--- src/rtl/change_dispenser_pkg.sv ---
`default_nettype none
// ============================================================================
// Package  : change_pkg
// Brief    : Shared coin values, cents type, FSM states and denomination index.
// Revision : 1.0
// ============================================================================
package change_pkg;

    localparam int unsigned CENTS_W   = 9;
    localparam int unsigned NUM_DENOM = 4;

    typedef logic [CENTS_W-1:0] cents_t;

    localparam cents_t COIN_DOLLAR  = 9'd100;
    localparam cents_t COIN_QUARTER = 9'd25;
    localparam cents_t COIN_DIME    = 9'd10;
    localparam cents_t COIN_NICKEL  = 9'd5;

    typedef enum logic [1:0] {
        IDLE     = 2'd0,
        DISPENSE = 2'd1,
        DONE     = 2'd2
    } state_t;

    // Index doubles as bit position in every {dollar, quarter, dime, nickel} vector.
    typedef enum logic [1:0] {
        DENOM_NICKEL  = 2'd0,
        DENOM_DIME    = 2'd1,
        DENOM_QUARTER = 2'd2,
        DENOM_DOLLAR  = 2'd3
    } denom_t;

    function automatic cents_t coin_value(input denom_t d);
        case (d)
            DENOM_DOLLAR:  coin_value = COIN_DOLLAR;
            DENOM_QUARTER: coin_value = COIN_QUARTER;
            DENOM_DIME:    coin_value = COIN_DIME;
            default:       coin_value = COIN_NICKEL;
        endcase
    endfunction

endpackage
`default_nettype wire

--- src/rtl/change_dispenser_coin_select.sv ---
`default_nettype none
// ============================================================================
// Module   : coin_select
// Brief    : Greedy pick of the largest coin that fits and is in stock.
// Revision : 1.0
// ============================================================================
module coin_select
    import change_pkg::*;
(
    input  cents_t                i_remain,
    input  logic [NUM_DENOM-1:0]  i_avail,
    output logic [NUM_DENOM-1:0]  o_sel,
    output cents_t                o_value
);

    always_comb begin
        logic w_found;
        w_found = 1'b0;
        o_sel   = '0;
        o_value = '0;
        for (int i = NUM_DENOM - 1; i >= 0; i--) begin
            if (!w_found && i_avail[i] && (coin_value(denom_t'(i[1:0])) <= i_remain)) begin
                w_found  = 1'b1;
                o_sel[i] = 1'b1;
                o_value  = coin_value(denom_t'(i[1:0]));
            end
        end
    end

endmodule
`default_nettype wire

--- src/rtl/change_dispenser.sv ---
`default_nettype none
// ============================================================================
// Module   : change_dispenser
// Brief    : Turns a change amount into one-per-clock coin-eject pulses.
//            Define CHANGE_INVENTORY_EN for hopper counters and refill ports.
// Revision : 1.0
// ============================================================================
module change_dispenser
    import change_pkg::*;
#(
    parameter int INV_W      = 8,
    parameter int INIT_COUNT = 20
) (
    input  logic             clk,
    input  logic             rst_n,
    input  logic             req_valid,
    input  logic [8:0]       req_amount,
    output logic             ready_o,
    output logic             dollar_o,
    output logic             quarter_o,
    output logic             dime_o,
    output logic             nickel_o,
    output logic             done_o,
    output logic [8:0]       short_o
`ifdef CHANGE_INVENTORY_EN
    ,
    input  logic             refill_valid,
    input  logic [3:0]       refill_mask,
    input  logic [INV_W-1:0] refill_count,
    output logic [3:0]       inv_empty_o
`endif
);

    state_t                r_state, w_state_nx;
    cents_t                r_remain, w_remain_nx;
    cents_t                r_short, w_short_nx;
    logic [NUM_DENOM-1:0]  r_coin, w_coin_nx;
    logic                  r_done, w_done_nx;
    logic [NUM_DENOM-1:0]  w_avail;
    logic [NUM_DENOM-1:0]  w_sel;
    cents_t                w_value;

    coin_select u_coin_select (
        .i_remain (r_remain),
        .i_avail  (w_avail),
        .o_sel    (w_sel),
        .o_value  (w_value)
    );

    always_ff @(posedge clk or negedge rst_n) begin
        if (!rst_n) begin
            r_state  <= IDLE;
            r_remain <= '0;
            r_short  <= '0;
            r_coin   <= '0;
            r_done   <= 1'b0;
        end else begin
            r_state  <= w_state_nx;
            r_remain <= w_remain_nx;
            r_short  <= w_short_nx;
            r_coin   <= w_coin_nx;
            r_done   <= w_done_nx;
        end
    end

    always_comb begin
        w_state_nx  = r_state;
        w_remain_nx = r_remain;
        w_short_nx  = r_short;
        w_coin_nx   = '0;
        w_done_nx   = 1'b0;
        case (r_state)
            IDLE: begin
                if (req_valid) begin
                    w_remain_nx = req_amount;
                    w_short_nx  = '0;
                    w_state_nx  = DISPENSE;
                end
            end
            DISPENSE: begin
                if (|w_sel) begin
                    w_coin_nx   = w_sel;
                    w_remain_nx = r_remain - w_value;
                end else begin
                    w_short_nx = r_remain;
                    w_done_nx  = 1'b1;
                    w_state_nx = DONE;
                end
            end
            DONE:    w_state_nx = IDLE;
            default: w_state_nx = IDLE;
        endcase
    end

`ifdef CHANGE_INVENTORY_EN
    // w_coin_nx is the one-hot decrement for the coin ejected on this edge.
    for (genvar g = 0; g < NUM_DENOM; g++) begin : g_inv
        logic [INV_W-1:0] r_cnt;
        logic [INV_W:0]   w_sum;
        logic [INV_W:0]   w_next;

        assign w_sum  = {1'b0, r_cnt} +
                        ((refill_valid && refill_mask[g]) ? {1'b0, refill_count} : '0);
        // An eligible coin always has r_cnt > 0, so this never wraps below zero.
        assign w_next = w_sum - {{INV_W{1'b0}}, w_coin_nx[g]};

        always_ff @(posedge clk or negedge rst_n) begin
            if (!rst_n)
                r_cnt <= INV_W'(INIT_COUNT);
            else if (w_next[INV_W])
                r_cnt <= '1;
            else
                r_cnt <= w_next[INV_W-1:0];
        end

        assign w_avail[g] = |r_cnt;
    end

    assign inv_empty_o = ~w_avail;
`else
    localparam logic c_cfg_ok = (INV_W > 0) && (INIT_COUNT >= 0);
    assign w_avail = {NUM_DENOM{c_cfg_ok}};
`endif

    assign ready_o = (r_state == IDLE);
    assign {dollar_o, quarter_o, dime_o, nickel_o} = r_coin;
    assign done_o  = r_done;
    assign short_o = r_short;

endmodule
`default_nettype wire

--- config.mk ---
export PLATFORM = asap7
export DESIGN_NAME = change_dispenser
export DESIGN_NICKNAME = d
export VERILOG_FILES = /design/src/rtl/change_dispenser_pkg.sv /design/src/rtl/change_dispenser_coin_select.sv /design/src/rtl/change_dispenser.sv
export SDC_FILE = /design/constraint.sdc
export NUM_CORES = 1
export LEC_CHECK = 0
export ABC_AREA = 1
export BUFFER_PORTS_ARGS = -buffer_cell BUFx3_ASAP7_75t_R
export CAP_MARGIN = 20
export CORE_ASPECT_RATIO = 1.1
export CORE_MARGIN = 1
export CORE_UTILIZATION = 64
export CORNER = TC
export CTS_BUF_LIST = BUFx8_ASAP7_75t_R
export CTS_CLUSTER_SIZE = 12
export DETAILED_ROUTE_END_ITERATION = 12
export GPL_ROUTABILITY_DRIVEN = 0
export GPL_TIMING_DRIVEN = 0
export PLACE_DENSITY = 0.95
export SYNTH_ARGS = -nofsm -noshare
export SYNTH_HDL_FRONTEND = slang
export SYNTH_HIERARCHICAL = 1
export SYNTH_MINIMUM_KEEP_SIZE = 0
export SYNTH_SLANG_ARGS = --single-unit
--- constraint.sdc ---
# times in ps, capacitances in fF
create_clock -name clk -period 1160 [get_ports clk]
set_clock_uncertainty 15 [all_clocks]
set_input_delay 232 -clock clk [delete_from_list [all_inputs] [get_ports clk]]
set_output_delay 232 -clock clk [all_outputs]
set_load 1 [all_outputs]
--- asap7_excerpts/config.mk ---
# From asap7/config.mk (excerpt)
# The design's config.mk overrides what is set with ?=.
export DONT_USE_CELLS          = *x1p*_ASAP7* *xp*_ASAP7*
export DONT_USE_CELLS          += SDF* ICG*
export IO_PLACER_H             ?= M4
export IO_PLACER_V             ?= M5
export MIN_ROUTING_LAYER       ?= M2
export MIN_CLK_ROUTING_LAYER   ?= M4
export MAX_ROUTING_LAYER       ?= M7
--- asap7_excerpts/tech.lef ---
# From asap7/lef/asap7_tech_1x_201209.lef (excerpt)
LAYER M1
  TYPE ROUTING ;
  DIRECTION VERTICAL ;
  PITCH 0.036 ;
  WIDTH 0.018 ;
END M1
LAYER M2
  TYPE ROUTING ;
  DIRECTION HORIZONTAL ;
  WIDTH 0.018 ;
  PITCH 0.045 0.036 ;
END M2
LAYER M3
  TYPE ROUTING ;
  DIRECTION VERTICAL ;
  PITCH 0.036 ;
  WIDTH 0.018 ;
END M3
LAYER M4
  TYPE ROUTING ;
  DIRECTION HORIZONTAL ;
  PITCH 0.048 ;
  WIDTH 0.024 ;
END M4
LAYER M5
  TYPE ROUTING ;
  DIRECTION VERTICAL ;
  PITCH 0.048 ;
  WIDTH 0.024 ;
END M5
LAYER M6
  TYPE ROUTING ;
  DIRECTION HORIZONTAL ;
  PITCH 0.064 ;
  WIDTH 0.032 ;
END M6
LAYER M7
  TYPE ROUTING ;
  DIRECTION VERTICAL ;
  PITCH 0.064 ;
  WIDTH 0.032 ;
  TYPE ROUTING ;
  DIRECTION VERTICAL ;
END M7
# From asap7/lef/asap7sc7p5t_28_R_1x_220121a.lef (excerpt)
SITE asap7sc7p5t
  CLASS CORE ;
  SIZE 0.054 BY 0.270 ;
END asap7sc7p5t
--- asap7_excerpts/setRC.tcl ---
# From asap7/setRC.tcl (excerpt)
# kohm/um and fF/um, for estimates until the routed wires are extracted.
set_layer_rc -layer M2 -resistance 4.62311E-02 -capacitance 1.84542E-01
set_layer_rc -layer M3 -resistance 3.63251E-02 -capacitance 1.53955E-01
set_layer_rc -layer M4 -resistance 2.03083E-02 -capacitance 1.89434E-01
set_layer_rc -layer M5 -resistance 1.93005E-02 -capacitance 1.71593E-01
set_layer_rc -layer M6 -resistance 1.18619E-02 -capacitance 1.76146E-01
set_layer_rc -layer M7 -resistance 1.25311E-02 -capacitance 1.47030E-01
set_wire_rc -signal -resistance 3.23151E-02 -capacitance 1.73323E-01
set_wire_rc -clock -resistance 5.13971E-02 -capacitance 1.44549E-01
--- asap7_excerpts/cells.lib ---
/* Parts of the Liberty data used for synthesis and timing (excerpt, values as in the source).
   Cells: for some kinds of gate, the type with the most total area after synthesis of run 1. Some
   cells of the worst setup path after synthesis of run 1 are included. Delay tables are given for
   some arcs of that path. Where several tables fit an arc's edges, the slowest sets its delay;
   tables that set no delay on this path are left out. All files have the units and conditions of
   the first. Everything else is left out. */
/* asap7/lib/NLDM/asap7sc7p5t_AO_RVT_TT_nldm_211120.lib.gz */
library (asap7sc7p5t_AO_RVT_TT_nldm_211120) {
  delay_model : table_lookup;
  capacitive_load_unit (1,ff);
  leakage_power_unit : "1pW";
  time_unit : "1ps";
  voltage_unit : "1V";
  nom_temperature : 25;
  nom_voltage : 0.7;
  operating_conditions (PVT_0P7V_25C) {
    process : 1;
    temperature : 25;
    voltage : 0.7;
  }
  lu_table_template (delay_template_7x7_x1) {
    variable_1 : input_net_transition;
    variable_2 : total_output_net_capacitance;
  }
  cell (AO22x1_ASAP7_75t_R) {
    area : 0.13122;
    pin (Y) {
      direction : output;
      function : "(A1 * A2) + (B1 * B2)";
      timing () {
        related_pin : "B1";
        timing_sense : positive_unate;
        timing_type : combinational;
        when : "(!A1 * A2 * B2)";
        cell_fall (delay_template_7x7_x1) {
          index_1 ("5, 10, 20, 40, 80, 160, 320");
          index_2 ("0.72, 1.44, 2.88, 5.76, 11.52, 23.04, 46.08");
          values ( \
            "24.7831, 28.0948, 33.6688, 43.6083, 62.5568, 100.002, 174.693", \
            "26.1323, 29.4411, 35.0247, 44.967, 63.92, 101.367, 176.058", \
            "29.4518, 32.7635, 38.3066, 48.2587, 67.2182, 104.662, 179.353", \
            "35.6188, 38.9376, 44.5293, 54.5257, 73.4586, 110.916, 185.612", \
            "45.0064, 48.4855, 54.3224, 64.4016, 83.5159, 120.996, 195.677", \
            "57.9594, 61.7318, 67.4731, 77.948, 97.0213, 134.672, 209.447", \
            "75.7408, 79.9877, 86.4638, 96.9682, 116.066, 153.522, 228.476" \
          );
        }
      }
    }
    pin (A1) {
      direction : input;
      capacitance : 0.373286;
    }
    pin (A2) {
      direction : input;
      capacitance : 0.408576;
    }
    pin (B1) {
      direction : input;
      capacitance : 0.396932;
    }
    pin (B2) {
      direction : input;
      capacitance : 0.423442;
    }
  }
}
/* asap7/lib/NLDM/asap7sc7p5t_INVBUF_RVT_TT_nldm_220122.lib.gz */
library (asap7sc7p5t_INVBUF_RVT_TT_nldm_211120) {
  lu_table_template (delay_template_7x7_x1) {
    variable_1 : input_net_transition;
    variable_2 : total_output_net_capacitance;
  }
  cell (INVx1_ASAP7_75t_R) {
    area : 0.04374;
    pin (Y) {
      direction : output;
      function : "!A";
      timing () {
        related_pin : "A";
        timing_sense : negative_unate;
        timing_type : combinational;
        cell_rise (delay_template_7x7_x1) {
          index_1 ("5, 10, 20, 40, 80, 160, 320");
          index_2 ("0.72, 1.44, 2.88, 5.76, 11.52, 23.04, 46.08");
          values ( \
            "6.90715, 9.84125, 15.5755, 26.9756, 49.6911, 95.0852, 185.841", \
            "8.69936, 11.6159, 17.3129, 28.738, 51.4415, 96.774, 187.526", \
            "11.5932, 15.2686, 21.1646, 32.4575, 55.0418, 100.506, 191.151", \
            "15.6899, 20.6986, 28.2361, 39.9619, 62.513, 107.798, 198.791", \
            "21.0838, 28.1233, 38.7407, 54.3196, 77.9532, 123.03, 213.516", \
            "28.5652, 38.3047, 53.061, 74.7708, 106.1, 154.007, 243.749", \
            "38.8422, 52.0426, 72.259, 102.852, 146.785, 210.057, 305.864" \
          );
        }
      }
    }
    pin (A) {
      direction : input;
      capacitance : 0.619928;
    }
  }
}
/* asap7/lib/NLDM/asap7sc7p5t_OA_RVT_TT_nldm_211120.lib.gz */
library (asap7sc7p5t_OA_RVT_TT_nldm_211120) {
  lu_table_template (delay_template_7x7_x1) {
    variable_1 : input_net_transition;
    variable_2 : total_output_net_capacitance;
  }
  cell (OA21x2_ASAP7_75t_R) {
    area : 0.10206;
    pin (Y) {
      direction : output;
      function : "(A1 * B) + (A2 * B)";
      timing () {
        related_pin : "A2";
        timing_sense : positive_unate;
        timing_type : combinational;
        cell_fall (delay_template_7x7_x1) {
          index_1 ("5, 10, 20, 40, 80, 160, 320");
          index_2 ("1.44, 2.88, 5.76, 11.52, 23.04, 46.08, 92.16");
          values ( \
            "23.7496, 27.2029, 32.9431, 43.0255, 62.0723, 99.6304, 174.522", \
            "25.1128, 28.5773, 34.3032, 44.415, 63.4473, 101.005, 175.893", \
            "28.2634, 31.7266, 37.4671, 47.5623, 66.6215, 104.268, 179.098", \
            "34.282, 37.7652, 43.53, 53.5663, 72.6427, 110.264, 185.039", \
            "42.9291, 46.6267, 52.5942, 62.9456, 82.053, 119.585, 194.456", \
            "55.0393, 59.0121, 65.3016, 75.7632, 95.0174, 132.842, 207.39", \
            "71.4792, 75.9554, 82.7653, 93.5677, 112.82, 150.28, 225.441" \
          );
        }
      }
    }
    pin (A1) {
      direction : input;
      capacitance : 0.554684;
    }
    pin (A2) {
      direction : input;
      capacitance : 0.584891;
    }
    pin (B) {
      direction : input;
      capacitance : 0.572654;
    }
  }
  cell (OAI21x1_ASAP7_75t_R) {
    area : 0.11664;
    leakage_power () {
      value : 140.085;
    }
    pin (Y) {
      direction : output;
      function : "(!A1 * !A2) + (!B)";
    }
    pin (A1) {
      direction : input;
      capacitance : 1.1124;
    }
    pin (A2) {
      direction : input;
      capacitance : 0.952497;
    }
    pin (B) {
      direction : input;
      capacitance : 1.25069;
    }
  }
}
/* asap7/lib/NLDM/asap7sc7p5t_SEQ_RVT_TT_nldm_220123.lib */
library (asap7sc7p5t_SEQ_RVT_TT_nldm_220123) {
  cell (DFFASRHQNx1_ASAP7_75t_R) {
    area : 0.37908;
    leakage_power () {
      value : 288.555;
    }
    pin (QN) {
      direction : output;
      function : "IQN";
    }
    pin (CLK) {
      direction : input;
      capacitance : 0.462899;
    }
    pin (D) {
      direction : input;
      capacitance : 0.561679;
    }
    pin (RESETN) {
      direction : input;
      capacitance : 0.73979;
    }
    pin (SETN) {
      direction : input;
      capacitance : 1.07945;
    }
    ff (IQN,IQNN) {
      clear : "!SETN";
      clocked_on : "CLK";
      next_state : "!D";
      preset : "!RESETN";
    }
  }
}
/* asap7/lib/NLDM/asap7sc7p5t_SIMPLE_RVT_TT_nldm_211120.lib.gz */
library (asap7sc7p5t_SIMPLE_RVT_TT_nldm_211120) {
  cell (NOR2x1_ASAP7_75t_R) {
    area : 0.08748;
    leakage_power () {
      value : 82.0628;
    }
    pin (Y) {
      direction : output;
      function : "(!A * !B)";
    }
    pin (A) {
      direction : input;
      capacitance : 1.00136;
    }
    pin (B) {
      direction : input;
      capacitance : 1.01718;
    }
  }
}
* Use of the excerpt's cells after synthesis of run 1
** Instances and area
- DFFASRHQNx1 :: number 25, area 9.477 µm²
- OAI21x1 :: number 22, area 2.566 µm²
- NOR2x1 :: number 27, area 2.362 µm²
- INVx1 :: number 45, area 1.968 µm²
- OA21x2 :: number 2, area 0.204 µm²
- AO22x1 :: number 1, area 0.131 µm²
- other types (23) :: number 109, area 11.649 µm²
- all cells :: number 231, area 28.358 µm²

* Worst setup path after synthesis of run 1, arc by arc
Ideal clock, no wire load.
** Start of the path
- Kind :: register -> register
- Launch clock arrival :: 0.0 ps
** Arcs
- DFFASRHQNx1 :: timing arc CLK -> QN, edges rise -> fall, slew at the input 0.0 ps, load 4.52 fF, cell delay 73.2 ps, arrival at the output 73.2 ps
- INVx1 :: timing arc A -> Y, edges fall -> rise, slew at the input 48.6 ps, load 3.74 fF, cell delay 34.2 ps, arrival at the output 107.4 ps
- NOR2x1 :: timing arc B -> Y, edges rise -> fall, slew at the input 42.8 ps, load 1.58 fF, cell delay 20.7 ps, arrival at the output 128.1 ps
- AOI21x1 :: timing arc A2 -> Y, edges fall -> rise, slew at the input 22.7 ps, load 0.95 fF, cell delay 15.6 ps, arrival at the output 143.7 ps
- OAI21x1 :: timing arc A2 -> Y, edges rise -> fall, slew at the input 17.7 ps, load 5.43 fF, cell delay 24.6 ps, arrival at the output 168.2 ps
- NAND2x2 :: timing arc A -> Y, edges fall -> rise, slew at the input 38.8 ps, load 3.99 fF, cell delay 27.5 ps, arrival at the output 195.7 ps
- NOR2x1 :: timing arc B -> Y, edges rise -> fall, slew at the input 30.4 ps, load 1.63 fF, cell delay 18.1 ps, arrival at the output 213.8 ps
- BUFx2 :: timing arc A -> Y, edges fall -> fall, slew at the input 21.7 ps, load 2.00 fF, cell delay 25.6 ps, arrival at the output 239.3 ps
- FAx1 :: timing arc B -> CON, edges fall -> rise, slew at the input 11.7 ps, load 1.72 fF, cell delay 30.6 ps, arrival at the output 269.9 ps
- INVx1 :: timing arc A -> Y, edges rise -> fall, slew at the input 52.1 ps, load 3.54 fF, cell delay 29.8 ps, arrival at the output 299.8 ps
- FAx1 :: timing arc CI -> CON, edges fall -> rise, slew at the input 34.6 ps, load 2.40 fF, cell delay 41.4 ps, arrival at the output 341.1 ps
- INVx1 :: timing arc A -> Y, edges rise -> fall, slew at the input 64.2 ps, load 2.54 fF, cell delay 27.8 ps, arrival at the output 369.0 ps
- OA21x2 :: timing arc A2 -> Y, edges fall -> fall, slew at the input 31.3 ps, load 0.39 fF, cell delay 29.1 ps, arrival at the output 398.1 ps
- AO22x1 :: timing arc B1 -> Y, edges fall -> fall, slew at the input 8.3 ps, load 0.55 fF, cell delay 24.9 ps, arrival at the output 423.0 ps
- AO21x1 :: timing arc A1 -> Y, edges fall -> fall, slew at the input 10.2 ps, load 0.56 fF, cell delay 20.6 ps, arrival at the output 443.5 ps
** At the end point
- Arrival time :: 443.5 ps
- Data required time :: 1136.5 ps
- Slack :: 693.0 ps

==> results of run 1 <==
-- sequential cells by signal, summed over array words and instances, names as in the netlist --
name / count
r_remain: 9
short_o: 9
r_coin: 4
r_state: 2
done_o: 1
-- worst max path at each step --
stage / to / slack (ps) / depth (start not counted)
after floorplan: r_remain[3] / 693 / 14
after global placement: r_remain[3] / 665 / 14
after detailed placement: r_remain[3] / 653 / 14
after CTS: r_remain[3] / 651 / 14
after global routing: r_remain[3] / 630 / 14
final: r_remain[3] / 650 / 14
-- cell type report --
| class | instances | share of cell area |
|---|---|---|
| Multi-Input combinational cell | 145 | 0.458 |
| Sequential cell | 25 | 0.279 |
| Inverter | 49 | 0.0687 |
| Timing Repair Buffer | 26 | 0.0670 |
| Tap cell | 50 | 0.0429 |
| Tie cell | 31 | 0.0399 |
| Buffer | 10 | 0.0262 |
| Clock buffer | 3 | 0.0155 |
| Clock inverter | 1 | 0.00258 |
-- report_power, final --
group	switching, W	internal (W)	total (W)	leakage (nW)
logic	0.0000943	0.0000656	0.000160	18.1
registers	0.0000102	0.0000376	0.0000478	4.02
clock network	0.00000873	0.00000928	0.0000180	0.819
total	0.000113	0.000112	0.000226	22.9
-- metrics by stage --
step	utilization	instances	area [sq um]	hold WS, ps
after floorplan	-	260	29.6	42.5
after global placement	0.782	336	33.4	44.8
after detailed placement	0.782	336	33.4	48.6
after CTS	0.797	340	34.0	50.2
after global routing	0.797	340	34.0	51.3
final	0.797	340	34.0	50.3
-- kinds of logic after synthesis --
kind of cell,count (synthesis),share of synthesized area
AO/OA/AOI/OAI,62,0.242
other,2,0.00308
AND/OR/NAND/NOR,74,0.253
XOR/XNOR,7,0.0396
buffers and inverters,59,0.114
adder cells (fa/ha/maj),2,0.0144
flip-flops,25,0.334
-- synthesized netlist by cell type (3+ instances only) --
master | count | area share
INVx1 | 45 | 0.069
NOR2x1 | 27 | 0.083
DFFASRHQNx1 | 25 | 0.33
OAI21x1 | 22 | 0.090
NAND2x1 | 19 | 0.059
AOI21x1 | 16 | 0.066
AND3x1 | 11 | 0.034
AO21x1 | 10 | 0.031
AO21x2 | 9 | 0.032
BUFx2 | 7 | 0.018
XNOR2x2 | 7 | 0.040
AND2x2 | 5 | 0.015
NOR2x2 | 5 | 0.026
NAND2x2 | 3 | 0.015
-- routing by layer --
metal  vias up  share of wire  wire [um]  GRT usage
M1         794              -          -          -
M2        1062           0.30        150      0.163
M3         114           0.56        281      0.222
M4          20          0.098         49     0.0209
M5           0          0.034         17     0.0277
M6           0              0          0          0
M7           -              0          0          0
==> flow_summary.json, run 1 <==
{
  "status": "finished, final reports clean",
  "final_common_cell": "INVx1",
  "final.fill_count": 224,
  "die_area_sq_um": 75.0,
  "path_buf_inv": 4,
  "clk_latency_ps": 47,
  "cp_data_required_time_ps": 1188,
  "first_iter_violations": 39,
  "cp.arrival_ps": 538,
  "grt_pass1_wl_um": 857,
  "clk_transition_reported_paths_ps": 19,
  "antennaDiodeCount": 0,
  "htree_levels": 1,
  "dr.pass1.iters": 4,
  "critPathTopFamily": "buffers and inverters",
  "grt_pass1_vias": 2077,
  "crit_start": "r_remain[3]",
  "die_h_um": 8.98,
  "cts_tree": "built",
  "maxCapViolations": 0,
  "clock-sinks": 25,
  "syn_area_sq_um": 28.4,
  "synth_flop_cell": "DFFASRHQNx1",
  "async_flop_share": 1.00,
  "rr_worst_depth": 14,
  "cts_hold_buffers": 0,
  "vias_per_cell": 5.85,
  "crit_type": "reg -> reg",
  "port_buffers": 26,
  "max_stage_delay_ps": 80,
  "area_growth_pct": 19.8,
  "timing.final.ws_setup_ps": 650,
  "min_to": "r_remain[0]",
  "power.density_mw_per_mm2": 6640,
  "ys_seq_area_frac": 0.334,
  "relSlewSlack": 0.766,
  "final-hold-violation-count": 0,
  "regToRegSetupSlack_ps": 650,
  "initial_core_util": 0.665,
  "path_common_cell": "INVx1",
  "rows": 25,
  "ys_ff_latch": 25,
  "ys_warn_count": 33,
  "dp_slack_ps": 653,
  "cp_cell_sequence": "INVx1 > NOR2x1 > AOI21x1 > OAI21x1 > NAND2x2 > NOR2x1 > BUFx2 > FAx1 > INVx1 > FAx1 > INVx1 > OA21x2 > AO22x1 > AO21x1",
  "ir_drop_uv": 1560,
  "p_leak_nw": 22.9,
  "slew_viol_final": 0,
  "cts_buffers": 3,
  "finalCritPeriodShare": 0.439,
  "wl_per_cell_um": 1.47,
  "root_buffer": "BUFx8",
  "avgSynthCellArea_sq_um": 0.123,
  "path_max_fanout": 5,
  "grt_usage": 0.0906,
  "vias": 1990,
  "ant_nets": 0,
  "fin_nets": 305,
  "seq_area_sq_um": 9.48,
  "dp_hpwl_um": 415,
  "drive_above_1_share": 0.262,
  "clockBufferDepth": 2,
  "grt_overflow": 0,
  "layout_min_cycle_time_ps": 510,
  "setup_violations": 0,
  "finalPower_w": 0.000226,
  "worst_pin_slew_ps": 75.0,
  "r2r-start": "r_remain[3]",
  "endpoint_kind": "register",
  "postSynthCellCount": 231,
  "holdCritStartpoint": "r_remain[0]",
  "wirelength_um": 499,
  "postCtsResizedCells": 0,
  "rr_endpoint": "r_remain[3]",
  "die_w_um": 8.35,
  "io_pins": 27,
  "grt_max_degree": 26,
  "hold_path.class": "reg -> reg",
  "critPathSlowestCell": "DFFASRHQNx1",
  "grt_setup_unrepaired": "false",
  "drc": 0,
  "final_cell_mix": "INVx1 (45), TIEHIx1 (29), NOR2x1 (27), BUFx3 (27), DFFASRHQNx1 (25)",
  "timing.fmax_mhz": 1960,
  "multiInputGateArea_sq_um": 15.6,
  "synth_cell_types": 29,
  "core_sq_um": 42.6,
  "postCtsSetupBuffers": 0,
  "holdPathStages": 1,
  "cp-start-kind": "register",
  "tns_ps": 0
}
No activity file was read; power rests on OpenSTA's default activity.
==> inputs of run 2 (changes only) <==
--- a/config.mk
+++ b/config.mk
@@ -10,14 +10,14 @@
 export CAP_MARGIN = 20
 export CORE_ASPECT_RATIO = 1.1
 export CORE_MARGIN = 1
-export CORE_UTILIZATION = 64
+export CORE_UTILIZATION = 60
 export CORNER = TC
 export CTS_BUF_LIST = BUFx8_ASAP7_75t_R
 export CTS_CLUSTER_SIZE = 12
 export DETAILED_ROUTE_END_ITERATION = 12
 export GPL_ROUTABILITY_DRIVEN = 0
 export GPL_TIMING_DRIVEN = 0
-export PLACE_DENSITY = 0.95
+export PLACE_DENSITY = 0.92
 export SYNTH_ARGS = -nofsm -noshare
 export SYNTH_HDL_FRONTEND = slang
 export SYNTH_HIERARCHICAL = 1
==> constraint.sdc (replaced) <==
# times in ps, capacitances in fF
create_clock -name clk -period 470 [get_ports clk]
set_clock_uncertainty 15 [all_clocks]
set_input_delay 94 -clock clk [delete_from_list [all_inputs] [get_ports clk]]
set_output_delay 94 -clock clk [all_outputs]
set_load 1 [all_outputs]
==> run 2 against run 1 <==
Net effect: maximum frequency up 12%; design area grew 3.0%; critical path depth did not move; wire length fell by 7.0%; die area increased by 5.1%; global-route usage down 1.4 points; combinational power grew to 2.6 times the previous value; worst setup slack worse by 630 ps; clock power rose by 130%; total power rose to 2.5 times the previous value; non-clock buffer count rose by 10; sequential cell count unchanged; largest power group unchanged.
==> flow_summary.json, run 2 (synthesized netlist as in run 1, its figures left out) <==
{
  "stdcell_count": 352,
  "rr_worst_depth": 14,
  "cts_tree": "built",
  "antennaDiodeCount": 0,
  "finalInstanceArea_sq_um": 35.0,
  "hold_path.class": "in -> async",
  "final_common_cell": "INVx1",
  "grt_pass1_wl_um": 809,
  "timing.fmax_mhz": 2210,
  "io_pins": 27,
  "first_iter_violations": 4,
  "cp_data_required_time_ps": 497,
  "rows": 26,
  "slew_viol_final": 0,
  "cp-start-kind": "register",
  "dr.pass1.iters": 2,
  "final.fill_count": 232,
  "clockBufferDepth": 2,
  "area_growth_pct": 23.3,
  "wl_per_cell_um": 1.32,
  "root_buffer": "BUFx8",
  "ir_drop_uv": 3480,
  "cts_hold_buffers": 0,
  "m2_length_um": 164,
  "dp_hpwl_um": 366,
  "final-hold-violation-count": 0,
  "final_cell_mix": "INVx1 (38), BUFx3 (37), TIEHIx1 (29)",
  "worst_pin_slew_ps": 76.9,
  "die_w_um": 8.55,
  "fin_nets": 315,
  "htree_levels": 1,
  "relSlewSlack": 0.760,
  "p_leak_nw": 24.1,
  "core_sq_um": 45.5,
  "place_inst": 338,
  "clk_latency_ps": 46,
  "route.m4.wl_um": 38,
  "drive_above_1_share": 0.310,
  "power.density_mw_per_mm2": 16400,
  "path_max_fanout": 6,
  "grt_usage": 0.0767,
  "ant_nets": 0,
  "die_area_sq_um": 78.8,
  "holdWs_ps": 36.1,
  "port_buffers": 26,
  "status": "finished, final reports clean",
  "grt_overflow": 0,
  "crit_type": "reg -> reg",
  "placed_area_sq_um": 33.4,
  "clock-sinks": 25,
  "vias_per_cell": 5.66,
  "drc": 0,
  "cp.arrival_ps": 481,
  "wl_m3_um": 246,
  "clk_transition_reported_paths_ps": 18,
  "setup_violations": 0,
  "maxCapViolations": 0,
  "die_h_um": 9.21,
  "wirelength_um": 464,
  "cts_buffers": 3,
  "grt_pass1_vias": 1912,
  "grt_max_degree": 26,
  "vias": 1994,
  "finalCritPeriodShare": 0.965,
  "initial_core_util": 0.623,
  "grt_setup_unrepaired": "true",
  "layout_min_cycle_time_ps": 454,
  "endpoint_kind": "register"
}
## run 2: critical path, cell delays in order (launching register included)
cell and delay (ps):
DFFASRHQNx1 72, INVx2 28, NOR2x2 16, AOI21x1 15
OAI21x1 24, NAND2x2 28, NOR2x1 20, BUFx2 27
FAx1 33, INVx1 25, FAx1 40, INVx1 27
OA21x2 29, AO22x1 25, AO21x1 21
## run 2: power by group
group	leakage [nW]	switching, W	internal (W)
clock network	0.767	0.0000197	0.0000224
registers	4.02	0.0000196	0.0000928
logic	19.3	0.000240	0.000178
## run 2: metrics by stage
stage	total power, W	utilization	worst slack [ps]	TNS (ps)
floorplan	0.000456	-	2.99	0
global placement	0.000503	0.735	-24.7	-38.8
detailed placement	0.000507	0.735	-26.7	-52.1
CTS	0.000564	0.761	2.45	0
global route	0.000597	0.769	-5.36	-10.2
finish	0.000573	0.769	16.5	0
## run 2: timing repair
item | 4_1_cts | 5_1_grt
cloned | 0 | 0
setup buffers | 6 | 4
pin swaps | 1 | 2
endpoints found under the setup margin | 4 | 3
gates resized for setup | 5 | 2
## run 2: metal layers
metal	vias up	GRT usage	share of wire
M7	-	0	0
M6	0	0	0
M5	0	0.0258	0.034
M4	16	0.0143	0.082
M3	107	0.164	0.53
M2	1057	0.167	0.35
M1	814	-	-
## run 2: cell type report
cell class / instances / area [sq um] / share of cell area
clock inverters: 1 / 0.0583 / 0.00167
clock buffers: 3 / 0.525 / 0.0150
repair buffers: 36 / 3.15 / 0.0900
well taps: 52 / 1.52 / 0.0434
multi-input cells: 145 / 15.6 / 0.445
flip-flops and latches: 25 / 9.48 / 0.271
inverters: 49 / 2.43 / 0.0696
tie cells: 31 / 1.36 / 0.0388
plain buffers: 10 / 0.889 / 0.0254
## run 2: path summary, 6_finish.rpt
kind	end	slack, ps	from
max	r_remain[3]	16	r_remain[2]
min	short_o[1]	36	rst_n
max reg2reg	r_remain[3]	16	r_remain[2]
min reg2reg	r_remain[0]	46	r_remain[0]
max in group asynchronous	r_remain[7]	381	rst_n
min in group clk	r_remain[0]	46	r_remain[0]
